### config.mk
export PLATFORM = asap7
export DESIGN_NAME = snake_random_box
export DESIGN_NICKNAME = d
export VERILOG_FILES = /design/src/rtl/snake_pkg.sv /design/src/rtl/lfsr16.sv /design/src/rtl/snake_random_box.sv
export SDC_FILE = /design/constraint.sdc
export NUM_CORES = 1
export LEC_CHECK = 0
export BUFFER_PORTS_ARGS = -buffer_cell BUFx3_ASAP7_75t_R
export CORE_ASPECT_RATIO = 1.1
export CORE_MARGIN = 1
export CORE_UTILIZATION = 40
export CORNER = WC
export DETAILED_ROUTE_END_ITERATION = 10
export HOLD_SLACK_MARGIN = 12.0
export PLACE_DENSITY = 0.62
export SYNTH_ARGS = -nofsm -noshare
export SYNTH_HDL_FRONTEND = slang
export SYNTH_SLANG_ARGS = --single-unit
### constraint.sdc
# times in ps, capacitances in fF
create_clock -name I_clk -period 680 [get_ports I_clk]
set_input_delay 34 -clock I_clk [delete_from_list [all_inputs] [get_ports I_clk]]
set_output_delay 34 -clock I_clk [all_outputs]
set_load 2 [all_outputs]
### src/rtl/snake_pkg.sv
// snake_pkg
// Shared constants and types for the Snake game blocks: screen size,
// grid geometry (cell size as a shift, column and row counts), the LFSR
// feedback mask, and the pixel coordinate type used on the VGA side.
package snake_pkg;

  localparam int SCREEN_W   = 640;
  localparam int SCREEN_H   = 480;
  localparam int CELL_SHIFT = 4;
  localparam int COLS       = 40;
  localparam int ROWS       = 30;

  // Taps for x^16 + x^14 + x^13 + x^11 + 1 in right-shifting Galois form
  localparam logic [15:0] LFSR_MASK = 16'hB400;

  typedef logic [9:0] coord_t;

endpackage

### src/rtl/lfsr16.sv
// lfsr16
// 16-bit right-shifting Galois LFSR that steps every clock. A synchronous
// reset returns it to SEED. A load overrides the step for that cycle.
// Ports:
//   clk        - clock, all state updates on the rising edge
//   rst        - synchronous active-high reset to SEED
//   load_en    - when high, the next state is load_value instead of the step
//   load_value - replacement state; the caller keeps it nonzero
//   state      - current LFSR contents
module lfsr16
  import snake_pkg::*;
#(
  parameter logic [15:0] SEED = 16'hACE1
) (
  input  logic        clk,
  input  logic        rst,
  input  logic        load_en,
  input  logic [15:0] load_value,
  output logic [15:0] state
);

  logic [15:0] lfsr_q;
  logic [15:0] lfsr_d;

  // The bit falling off the right end decides whether the taps are applied
  always_comb begin
    lfsr_d = {1'b0, lfsr_q[15:1]};
    if (lfsr_q[0]) begin
      lfsr_d = lfsr_d ^ LFSR_MASK;
    end
    if (load_en) begin
      lfsr_d = load_value;
    end
  end

  always_ff @(posedge clk) begin
    if (rst) begin
      lfsr_q <= SEED;
    end else begin
      lfsr_q <= lfsr_d;
    end
  end

  assign state = lfsr_q;

endmodule

### src/rtl/snake_random_box.sv
// snake_random_box
// Places the Snake food box at a pseudo-random grid-aligned pixel position.
// A free-running LFSR is sampled on each rising edge of I_drive and folded
// into the column/row range; the result is scaled up to pixels.
// Ports:
//   I_clk   - system clock
//   I_rst   - synchronous active-high reset; outputs return to screen centre
//   I_load  - while high, reseeds the LFSR from the free-running cycle counter
//   I_drive - request strobe; its rising edge produces a new position
//   O_box_x - box top-left x in pixels, multiple of the cell size
//   O_box_y - box top-left y in pixels, multiple of the cell size
// Optional feature macro: RANDOM_BOX_BORDER_EN keeps the box off the outer
// ring of wall cells.
module snake_random_box #(
  parameter logic [15:0] SEED       = 16'hACE1,
  parameter int          CELL_SHIFT = snake_pkg::CELL_SHIFT,
  parameter int          COLS       = snake_pkg::COLS,
  parameter int          ROWS       = snake_pkg::ROWS
) (
  input  logic       I_clk,
  input  logic       I_rst,
  input  logic       I_load,
  input  logic       I_drive,
  output logic [9:0] O_box_x,
  output logic [9:0] O_box_y
);

  import snake_pkg::*;

`ifdef RANDOM_BOX_BORDER_EN
  localparam int NX     = COLS - 2;
  localparam int NY     = ROWS - 2;
  localparam int OFFSET = 1;
`else
  localparam int NX     = COLS;
  localparam int NY     = ROWS;
  localparam int OFFSET = 0;
`endif

  localparam int XW = $clog2(NX);
  localparam int YW = $clog2(NY);

  logic [15:0]   lfsr;
  logic [15:0]   cnt_q;
  logic [15:0]   cnt_d;
  logic          drive_prev_q;
  logic          drive_prev_d;
  coord_t        box_x_q;
  coord_t        box_x_d;
  coord_t        box_y_q;
  coord_t        box_y_d;
  logic          gen;
  logic [XW-1:0] vx;
  logic [XW-1:0] cx;
  logic [YW-1:0] vy;
  logic [YW-1:0] cy;
  logic          unused_bits;

  // Reseed value forces bit 0 high so the LFSR can never be loaded with zero
  lfsr16 #(
    .SEED(SEED)
  ) u_lfsr (
    .clk       (I_clk),
    .rst       (I_rst),
    .load_en   (I_load),
    .load_value({cnt_q[15:1], 1'b1}),
    .state     (lfsr)
  );

  // The field is less than twice the range, so one conditional subtract folds
  // it into range without a divider
  always_comb begin
    vx = lfsr[XW-1:0];
    vy = lfsr[8 +: YW];
    cx = (vx >= XW'(NX)) ? vx - XW'(NX) : vx;
    cy = (vy >= YW'(NY)) ? vy - YW'(NY) : vy;

    gen          = I_drive & ~drive_prev_q;
    cnt_d        = cnt_q + 16'd1;
    drive_prev_d = I_drive;
    box_x_d      = box_x_q;
    box_y_d      = box_y_q;
    if (gen) begin
      box_x_d = (coord_t'(cx) + coord_t'(OFFSET)) << CELL_SHIFT;
      box_y_d = (coord_t'(cy) + coord_t'(OFFSET)) << CELL_SHIFT;
    end
  end

  always_ff @(posedge I_clk) begin
    if (I_rst) begin
      cnt_q        <= 16'd0;
      drive_prev_q <= 1'b0;
      box_x_q      <= coord_t'(SCREEN_W / 2);
      box_y_q      <= coord_t'(SCREEN_H / 2);
    end else begin
      cnt_q        <= cnt_d;
      drive_prev_q <= drive_prev_d;
      box_x_q      <= box_x_d;
      box_y_q      <= box_y_d;
    end
  end

  // Only some LFSR bits feed the mapping and the reseed ignores cnt bit 0
  assign unused_bits = ^{lfsr, cnt_q[0]};

  assign O_box_x = box_x_q;
  assign O_box_y = box_y_q;

endmodule

==> results of run 1 <==
## cells by family after synthesis
group | share of synthesized area
buffers and inverters | 0.1185
XOR/XNOR | 0.02872
other | 0.001567
flip-flops | 0.4595
AO/OA/AOI/OAI | 0.1394
AND/OR/NAND/NOR | 0.2522
## stage by stage
step / instances / power, mW / util
floorplan: 223 / 0.07983 / -
global placement: 271 / 0.08093 / 0.4245
detailed placement: 271 / 0.08102 / 0.4245
CTS: 284 / 0.1093 / 0.4394
global route: 285 / 0.1117 / 0.4405
finish: 285 / 0.1084 / 0.4405
## registers in the layout, indices dropped and copies added, names as in the netlist
register,count
drive_prev_q,1
u_lfsr.state,16
cnt_q,16
O_box_x,6
O_box_y,5
## what timing repair did
action | 4_1_cts | 5_1_grt
resized for setup | 0 | 0
setup buffers | 0 | 0
hold buffers | 5 | 1
hold endpoints to repair | 11 | 2
endpoints found under the setup margin | 0 | 0
## area by class of cell
| cell class | count | area, sq um | share of cell area |
|---|---|---|---|
| clock buffer | 6 | 0.4811 | 0.01593 |
| clock inverter | 2 | 0.1750 | 0.005791 |
| inverter | 24 | 1.064 | 0.03523 |
| multi-input combinational | 116 | 11.74 | 0.3885 |
| sequential | 44 | 12.83 | 0.4247 |
| tap | 64 | 1.866 | 0.06178 |
| tie | 9 | 0.3937 | 0.01303 |
| timing repair buffer | 20 | 1.662 | 0.05502 |
## power breakdown
part           total [mW]  leakage (nW)  internal (mW)  switching [mW]
Clock              0.0295          9.43        0.00937          0.0201
Combinational      0.0141           190        0.00723         0.00667
Sequential         0.0649           126         0.0629         0.00186
Total               0.108           325         0.0795          0.0286
## final timing paths
kind | from | slack, ps | cells past startpoint | endpoint
worst max-delay path | cnt_q[0]$_SDFF_PP0_ | 230 | 4 | cnt_q[15]$_SDFF_PP0_
worst min-delay path | I_drive | 27 | 4 | drive_prev_q$_SDFF_PP0_
worst max register to register | cnt_q[0]$_SDFF_PP0_ | 230 | 4 | cnt_q[15]$_SDFF_PP0_
worst min register to register | O_box_x[7]$_SDFFE_PP0P_ | 85 | 1 | O_box_x[7]$_SDFFE_PP0P_
## layer usage
metal,vias to the layer above,share of wire,track usage
M1,686,-,-
M2,838,0.43,0.1053
M3,45,0.48,0.09842
M4,19,0.052,0.01602
M5,0,0.034,0.01815
M6,0,0,0
M7,-,0,0
## placed cells by master (no fill, tap or decap), drive strengths merged
cell	count
TIELO	9
NOR3	2
AOI211	1
BUF	26
OA21	3
OR4	5
AO21	11
OR3	8
XNOR2	2
OA211	11
OAI21	4
AND2	14
AO221	4
NAND2	28
DFFHQN	44
AND4	1
XOR2	3
OR2	3
INV	26
AND3	13
OR5	2
AOI21	1
## critical path, cell delays in order (launching register included)
cell and delay [ps]:
DFFHQNx1_ASAP7_75t_R 114, OR5x1_ASAP7_75t_R 117, OR4x2_ASAP7_75t_R 98, OR5x1_ASAP7_75t_R 83, OAI21x1_ASAP7_75t_R 15
==> impl_metrics.yaml, run 1 <==
worst_setup_path:
  critical_path.startpoint_type: "flip-flop"
  arrival_ps: 511
  critPathRequiredTime_ps: 740
  timing.critical_path.to_type: "flip-flop"
  critical_path.max_fanout: 9
  crit_type: "flip-flop to flip-flop"
clocking:
  numCtsBuffers: 5
  cts_tree: "done"
  clk_latency_ps: 84
  htreeDepth: 2
  max-clock-path-buffers: 2
  clock_sink_count: 44
  root_buffer_master: "BUFx2_ASAP7_75t_R"
  clk_pin_slew_ps: 65
timing:
  hold_ws_ps: 26.93
  final_setup_violating_endpoints: 0
  final_period_minus_worst_setup_slack_ps: 450.1
  timing.fmax_mhz: 2221
  finalMaxSlewViolations: 0
  rsz0062_at_grt: "no"
  final_hold_violation_count: 0
  finalCritPeriodShare: 0.6620
  tightestPinTransition_ps: 212.4
  worst_clock_skew_ps: 9.077
  maxSlewHeadroom: 0.3363
  fin_tns_setup_ps: 0
  worst_slack_ps: 229.9
die:
  total_i_o_pin_count: 24
  chipWidth_microns: 9.965
  fp-row-count: 32
  placeableCoreArea_sq_um: 68.58
  fp.dieH_microns: 10.76
  initial_core_util: 0.4071
  dieArea_sq_um: 107.2
route:
  vias: 1588
  wl_m2_microns: 166
  final_antenna_net_count: 0
  detail_route.first_pass.iterations: 2
  routed_wire_length_microns: 388
  routed_via_density: 5.572
  route.detailed.drc: 0
  detailedRoute.firstIterationViolations: 44
  detail_route.wl_per_cell_microns: 1.361
  detailroute.wirelength.m3_microns: 188
  m4_length_microns: 20
synth:
  yosys-top-cells-count: "DFFHQNx1_ASAP7_75t_R (44), BUFx2_ASAP7_75t_R (29), NAND2x1_ASAP7_75t_R (28), INVx1_ASAP7_75t_R (24), AND2x2_ASAP7_75t_R (14)"
  postSynthAreaPerCell_sq_um: 0.1299
  post-synth-top-area-cell: "DFFHQNx1_ASAP7_75t_R"
  most_used_standard_cell_by_instance_count_after_synthesis: "DFFHQNx1_ASAP7_75t_R"
  netlist.area_leader.share: 0.4595
  synth.ff_latch_count: 44
  synth-async-reset-ratio: 0
  yosys-top-cells-area: "DFFHQNx1_ASAP7_75t_R (46%), NAND2x1_ASAP7_75t_R (8.8%), BUFx2_ASAP7_75t_R (7.6%), OA211x2_ASAP7_75t_R (4.6%), AND2x2_ASAP7_75t_R (4.4%)"
  combined_area_of_all_synthesized_cells_sq_um: 27.92
  synth_sequential_area_ratio: 0.4595
  syn_inst: 215
  synthDistinctLibCells: 24
  synthesis.yosys.warnings: 1
  postSynth.topFlopCell: "DFFHQNx1_ASAP7_75t_R"
place:
  globalplace.congestion: 0.5039
  placed_cell_area_sq_um: 29.12
  post_placement_setup_slack_ps: 241.9
  post_dp_hpwl_microns: 273.5
  placement.io_buffers: 14
power_and_ir_drop:
  p_leak_nw: 324.9
  powerDensity_nw_per_um2: 3589
  vdd_drop_max_mv: 0.8025
hold_path:
  holdCritPathClass: "input port to flip-flop"
final_layout:
  final_cell_area_sq_um: 30.21
  syn_to_final_growth_pct: 8.197
  finish.net_count: 224
  fillers: 363
  fraction_of_layout_cells_with_a_size_suffix_above_1: 0.3167
  num_antenna_cells: 0
flow_run:
  maxCapViolations: 0
global_route:
  maximum_number_of_pins_on_one_net_before_global_route_repair: 37
  overflow: 0
  via_count_of_the_first_global_routing_pass: 1525
  global_route_total_usage_across_every_layer: 0.04882
  grt_first_pass_wirelength_microns: 673
run_status:
  outcome: "finished, final reports clean"
(Power assumes the default switching activity.)
==> run 2, diff against run 1 <==
Settings changed: ABC_AREA set to 1.
Clock period 680 ps to 460 ps, I/O delays scaled along.
==> run 2 against run 1 <==
Compared with the run above: total power up 49%; routed wire length grew 15%; synthesized cell count increased by 13%; hold slack lost 5.6 ps; critical path depth grew 1; sequential power rose by 48%; synthesized area is 10% higher; via count is 13% higher; register-to-register slack worse by 100 ps; first-iteration DRC count is 20% lower; die area rose by 8.2%; final cell count up 15%; largest cell class is now multi-input gates; largest power group unchanged; highest routed layer unchanged.
==> impl_metrics.yaml, run 2 <==
run_status:
  outcome: "finished, final reports clean"
hold_path:
  hold_depth: 3
  holdCritPathClass: "input port to flip-flop"
clocking:
  max-clock-path-buffers: 2
  root_buffer_master: "BUFx2_ASAP7_75t_R"
  ctsHoldBuffers: 6
  clk_latency_ps: 81
  cts-resized-gates: 0
  numCtsBuffers: 5
  post-cts-setup-buffer-count: 0
  htreeDepth: 2
  cts_tree: "done"
  clock_sink_count: 44
  clk_pin_slew_ps: 61
route:
  routed_via_density: 5.448
  detail_route.wl_per_cell_microns: 1.360
  detail_route.first_pass.iterations: 3
  vias: 1787
  detailedRoute.firstIterationViolations: 35
  final_antenna_net_count: 0
  route.detailed.drc: 0
  routed_wire_length_microns: 446
worst_setup_path:
  crit_type: "flip-flop to flip-flop"
  timing.critical_path.to_type: "flip-flop"
  critical_path.max_fanout: 5
  reg2reg_depth: 5
  critical_path.startpoint_type: "flip-flop"
  critPathRequiredTime_ps: 521
  arrival_ps: 392
final_layout:
  syn_to_final_growth_pct: 10.05
  fraction_of_layout_cells_with_a_size_suffix_above_1: 0.2710
  fillers: 409
  final_common_cell: "DFFHQNx1_ASAP7_75t_R"
  layout_common_cells: "DFFHQNx1_ASAP7_75t_R (44), INVx1_ASAP7_75t_R (35), AO21x1_ASAP7_75t_R (33)"
  final_core_utilization: 0.4569
  num_antenna_cells: 0
  finish.net_count: 265
synth:
  most_used_standard_cell_by_instance_count_after_synthesis: "DFFHQNx1_ASAP7_75t_R"
  combined_area_of_all_synthesized_cells_sq_um: 30.76
  yosys-top-cells-count: "DFFHQNx1_ASAP7_75t_R (44), INVx1_ASAP7_75t_R (35), AO21x1_ASAP7_75t_R (33), NOR2x1_ASAP7_75t_R (23), OA21x2_ASAP7_75t_R (19)"
  synth.ff_latch_count: 44
  synthDistinctLibCells: 24
  yosys-top-cells-area: "DFFHQNx1_ASAP7_75t_R (42%), AO21x1_ASAP7_75t_R (9.4%), NOR2x1_ASAP7_75t_R (6.5%), OA21x2_ASAP7_75t_R (6.3%), INVx1_ASAP7_75t_R (5.0%)"
  syn_inst: 244
  postSynth.topFlopCell: "DFFHQNx1_ASAP7_75t_R"
  synth-async-reset-ratio: 0
  synth_sequential_area_ratio: 0.4171
  synthesis.yosys.warnings: 1
  postSynthAreaPerCell_sq_um: 0.1261
  post-synth-top-area-cell: "DFFHQNx1_ASAP7_75t_R"
  netlist.area_leader.share: 0.4171
global_route:
  grt_first_pass_wirelength_microns: 750
  global_route_total_usage_across_every_layer: 0.05036
  overflow: 0
  maximum_number_of_pins_on_one_net_before_global_route_repair: 29
  via_count_of_the_first_global_routing_pass: 1683
timing:
  worst_clock_skew_ps: 8.079
  timing.fmax_mhz: 3021
  final_period_minus_worst_setup_slack_ps: 331.0
  rsz0062_at_grt: "no"
  finalMaxSlewViolations: 0
  maxSlewHeadroom: 0.5802
  final_hold_violation_count: 0
  final_setup_violating_endpoints: 0
  tightestPinTransition_ps: 134.3
  fin_tns_setup_ps: 0
  finalCritPeriodShare: 0.7195
  hold_ws_ps: 21.36
die:
  fp-row-count: 33
  fp.dieH_microns: 11.20
  chipWidth_microns: 10.36
  total_i_o_pin_count: 24
  dieArea_sq_um: 116.0
  placeableCoreArea_sq_um: 74.10
  initial_core_util: 0.4152
flow_run:
  maxCapViolations: 0
power_and_ir_drop:
  vdd_drop_max_mv: 1.292
  p_leak_nw: 356.3
  powerDensity_nw_per_um2: 4787
place:
  placement.io_buffers: 14
  post_dp_hpwl_microns: 331.7
  globalplace.congestion: 0.5049
## run 2: changes by cell type after synthesis, sizes merged, moves of 9 or more
cell | before | now
OA211 | 11 | 0
AND2 | 14 | 5
NOR2 | 0 | 33
AO21 | 11 | 33
OA21 | 3 | 19
INV | 24 | 36
AOI21 | 1 | 12
BUF | 30 | 19
## run 2: layout make-up
cell class,count,area (sq um),share of cell area
tie cells,9,0.3937,0.01163
multi-input cells,144,14.71,0.4345
clock inverters,1,0.07290,0.002153
flip-flops and latches,44,12.83,0.3790
well taps,66,1.925,0.05685
repair buffers,21,1.735,0.05125
clock buffers,7,0.5978,0.01766
inverters,36,1.589,0.04694
## run 2: metrics by stage
step           total power, mW  std cells  setup WS [ps]  area (sq um)
2_1_floorplan           0.1187        252          161.3         31.11
3_3_place_gp            0.1216        313          141.5         32.67
3_5_place_dp            0.1216        313          135.5         32.67
4_1_cts                 0.1636        327          126.3         33.78
5_1_grt                 0.1674        328          115.7         33.85
6_report                0.1621        328          129.0         33.85
## run 2: worst max-delay path, cell delays in order, from the launching register on
cell	delay, ps
DFFHQNx1_ASAP7_75t_R	131
NOR2x2_ASAP7_75t_R	51
NAND2x2_ASAP7_75t_R	32
NOR2x2_ASAP7_75t_R	30
AO21x1_ASAP7_75t_R	49
NOR2x2_ASAP7_75t_R	16
## run 2: logic make-up after synthesis
| group | after synthesis | share of synthesized area |
|---|---|---|
| flip-flops | 44 | 0.4171 |
| XOR/XNOR | 4 | 0.02133 |
| AND/OR/NAND/NOR | 70 | 0.2308 |
| AO/OA/AOI/OAI | 70 | 0.2261 |
| buffers and inverters | 55 | 0.1033 |
| other | 1 | 0.001422 |
## run 2: worst paths after layout
path                                from                          end  slack [ps]
max                  cnt_q[5]$_SDFF_PP0_         cnt_q[11]$_SDFF_PP0_         129
min                                I_rst         cnt_q[15]$_SDFF_PP0_          21
max reg2reg          cnt_q[5]$_SDFF_PP0_         cnt_q[11]$_SDFF_PP0_         129
min reg2reg  u_lfsr.state[12]$_SDFF_PP0_  u_lfsr.state[11]$_SDFF_PP1_          81
## run 2: where the power goes
group          total [mW]  switching [mW]  leakage (nW)  internal (mW)
logic              0.0228          0.0113           221         0.0113
registers          0.0958         0.00269           126         0.0930
clock network      0.0435          0.0278          9.55         0.0157
total               0.162          0.0418           356          0.120
## run 2: per-layer routing
metal / GRT usage / up-vias / wire length, microns
M7: 0 / - / 0
M6: 0 / 0 / 0
M5: 0.01464 / 0 / 12
M4: 0.01686 / 15 / 24
M3: 0.09287 / 64 / 202
M2: 0.1215 / 925 / 206
M1: - / 783 / -
==> run 3, diff against run 2 <==
Clock period 460 ps to 320 ps, I/O delays scaled along.
==> run 3 against run 2 <==
Compared with the run above: register-to-register slack got worse by 110 ps; global-route usage is 0.055 points higher; routed wire length stayed put; setup slack got worse by 110 ps; sequential share of layout area decreased by 1.4 points; critical path type unchanged.
==> impl_metrics.yaml, run 3 (same netlist as run 2, synthesis figures left out) <==
route:
  routed_wire_length_microns: 446
  detail_route.wl_per_cell_microns: 1.312
  detail_route.first_pass.iterations: 2
  vias: 1846
  detailroute.wirelength.m3_microns: 206
  final_antenna_net_count: 0
  detailedRoute.firstIterationViolations: 29
  routed_via_density: 5.429
  m4_length_microns: 22
  route.detailed.drc: 0
  wl_m2_microns: 205
clocking:
  htreeDepth: 2
  root_buffer_master: "BUFx2_ASAP7_75t_R"
  cts-resized-gates: 0
  numCtsBuffers: 5
  clock_sink_count: 44
  clk_pin_slew_ps: 62
  cts_tree: "done"
  clk_latency_ps: 82
  max-clock-path-buffers: 2
timing:
  finalCritPeriodShare: 0.9513
  hold_ws_ps: 26.14
  final_period_minus_worst_setup_slack_ps: 304.4
  finalMaxSlewViolations: 0
  final_setup_violating_endpoints: 0
  tightestPinTransition_ps: 138.7
  maxSlewHeadroom: 0.5667
  worst_clock_skew_ps: 9.095
  timing.fmax_mhz: 3285
  final_hold_violation_count: 0
  rsz0062_at_grt: "no"
  fin_tns_setup_ps: 0
final_layout:
  finalNonFillerCells: 340
  layout_common_cells: "DFFHQNx1_ASAP7_75t_R (44), INVx1_ASAP7_75t_R (35), AO21x1_ASAP7_75t_R (33)"
  fraction_of_layout_cells_with_a_size_suffix_above_1: 0.3029
  syn_to_final_growth_pct: 14.22
  num_antenna_cells: 0
  final_common_cell: "DFFHQNx1_ASAP7_75t_R"
  finish.net_count: 277
  final_cell_area_sq_um: 35.14
worst_setup_path:
  crit_type: "flip-flop to flip-flop"
  arrival_ps: 365
  critical_path.startpoint_type: "flip-flop"
  critical_path.max_fanout: 5
  r2r-end: "cnt_q[8]$_SDFF_PP0_"
  worst_setup_path_endpoint: "cnt_q[8]$_SDFF_PP0_"
  critPathRequiredTime_ps: 381
  timing.critical_path.to_type: "flip-flop"
  r2r-start: "cnt_q[1]$_SDFF_PP0_"
  reg2reg_depth: 5
  worst-r2r-setup-slack_ps: 16
  timing.critical_path.from: "cnt_q[1]$_SDFF_PP0_"
global_route:
  via_count_of_the_first_global_routing_pass: 1759
  global_route_total_usage_across_every_layer: 0.05091
  grt_first_pass_wirelength_microns: 771
  maximum_number_of_pins_on_one_net_before_global_route_repair: 22
  overflow: 0
power_and_ir_drop:
  p_leak_nw: 382.4
  total_power_uw: 261.9
  powerDensity_nw_per_um2: 7454
  vdd_drop_max_mv: 2.575
flow_run:
  maxCapViolations: 0
place:
  globalplace.congestion: 0.5186
  placement.io_buffers: 14
  placed_cells_incl_taps: 321
  placed_cell_area_sq_um: 33.26
  post_dp_hpwl_microns: 331
die:
  dieArea_sq_um: 116.0
  fp.dieH_microns: 11.20
  placeableCoreArea_sq_um: 74.10
  fp-row-count: 33
  initial_core_util: 0.4152
  chipWidth_microns: 10.36
  total_i_o_pin_count: 24
hold_path:
  holdCritPathClass: "input port to flip-flop"
run_status:
  outcome: "finished, final reports clean"
[run 3: changes by cell type in the layout (fill, tap and decap cells not counted)]
cell | previous run | this run
BUFx2_ASAP7_75t_R | 12 | 24
BUFx4f_ASAP7_75t_R | 2 | 0
BUFx10_ASAP7_75t_R | 0 | 1
BUFx24_ASAP7_75t_R | 0 | 1
[run 3: worst min path at each step]
| stage | from | end | slack, ps | cells past startpoint |
|---|---|---|---|---|
| 2_1_floorplan | I_drive | drive_prev_q$_SDFF_PP0_ | 27 | 1 |
| 3_3_place_gp | I_drive | drive_prev_q$_SDFF_PP0_ | 55 | 2 |
| 3_5_place_dp | I_rst | cnt_q[0]$_SDFF_PP0_ | 54 | 2 |
| 4_1_cts | I_drive | O_box_x[9]$_SDFFE_PP0P_ | 24 | 5 |
| 5_1_grt | I_load | u_lfsr.state[11]$_SDFF_PP1_ | 22 | 4 |
| 6_report | I_drive | O_box_x[9]$_SDFFE_PP0P_ | 26 | 5 |
[run 3: critical path, stage by stage, from the launching register on]
cell                  delay (ps)
DFFHQNx1_ASAP7_75t_R         102
NOR2x2_ASAP7_75t_R            38
NAND2x2_ASAP7_75t_R           39
NOR2x2_ASAP7_75t_R            38
XOR2x1_ASAP7_75t_R            49
NOR2x2_ASAP7_75t_R            16
[run 3: power by group]
| part | internal (mW) | switching (mW) |
|---|---|---|
| clock network | 0.0485 | 0.0418 |
| logic | 0.0171 | 0.0167 |
| registers | 0.134 | 0.00388 |
[run 3: final cells by class]
| type | count | area [sq um] |
|---|---|---|
| Sequential cell | 44 | 12.83 |
| Clock inverter | 1 | 0.07290 |
| Inverter | 36 | 1.589 |
| Multi-Input combinational cell | 144 | 14.71 |
| Fill cell | 398 | 38.96 |
| Tie cell | 9 | 0.3937 |
| Timing Repair Buffer | 33 | 2.610 |
| Tap cell | 66 | 1.925 |
| Clock buffer | 7 | 1.006 |
[run 3: layer usage]
| layer | track usage | up-vias | part of all wire |
|---|---|---|---|
| M7 | 0 | - | 0 |
| M1 | - | 807 | - |
| M4 | 0.01686 | 13 | 0.049 |
| M5 | 0.01537 | 0 | 0.027 |
| M6 | 0 | 0 | 0 |
| M3 | 0.09476 | 50 | 0.46 |
| M2 | 0.1215 | 976 | 0.46 |
[run 3: stage by stage]
step / util / setup slack [ps]
global placement: 0.4488 / 17.08
finish: 0.4742 / 15.57
CTS: 0.4713 / 3.488
floorplan: - / 21.27
global route: 0.4742 / 1.132
detailed placement: 0.4488 / 12.90
[run 3: repair_timing]
action | CTS | global route
endpoints found under the setup margin | 0 | 5
endpoints found under the hold margin | 23 | 0
setup buffers | 0 | 3
hold buffers | 8 | 0
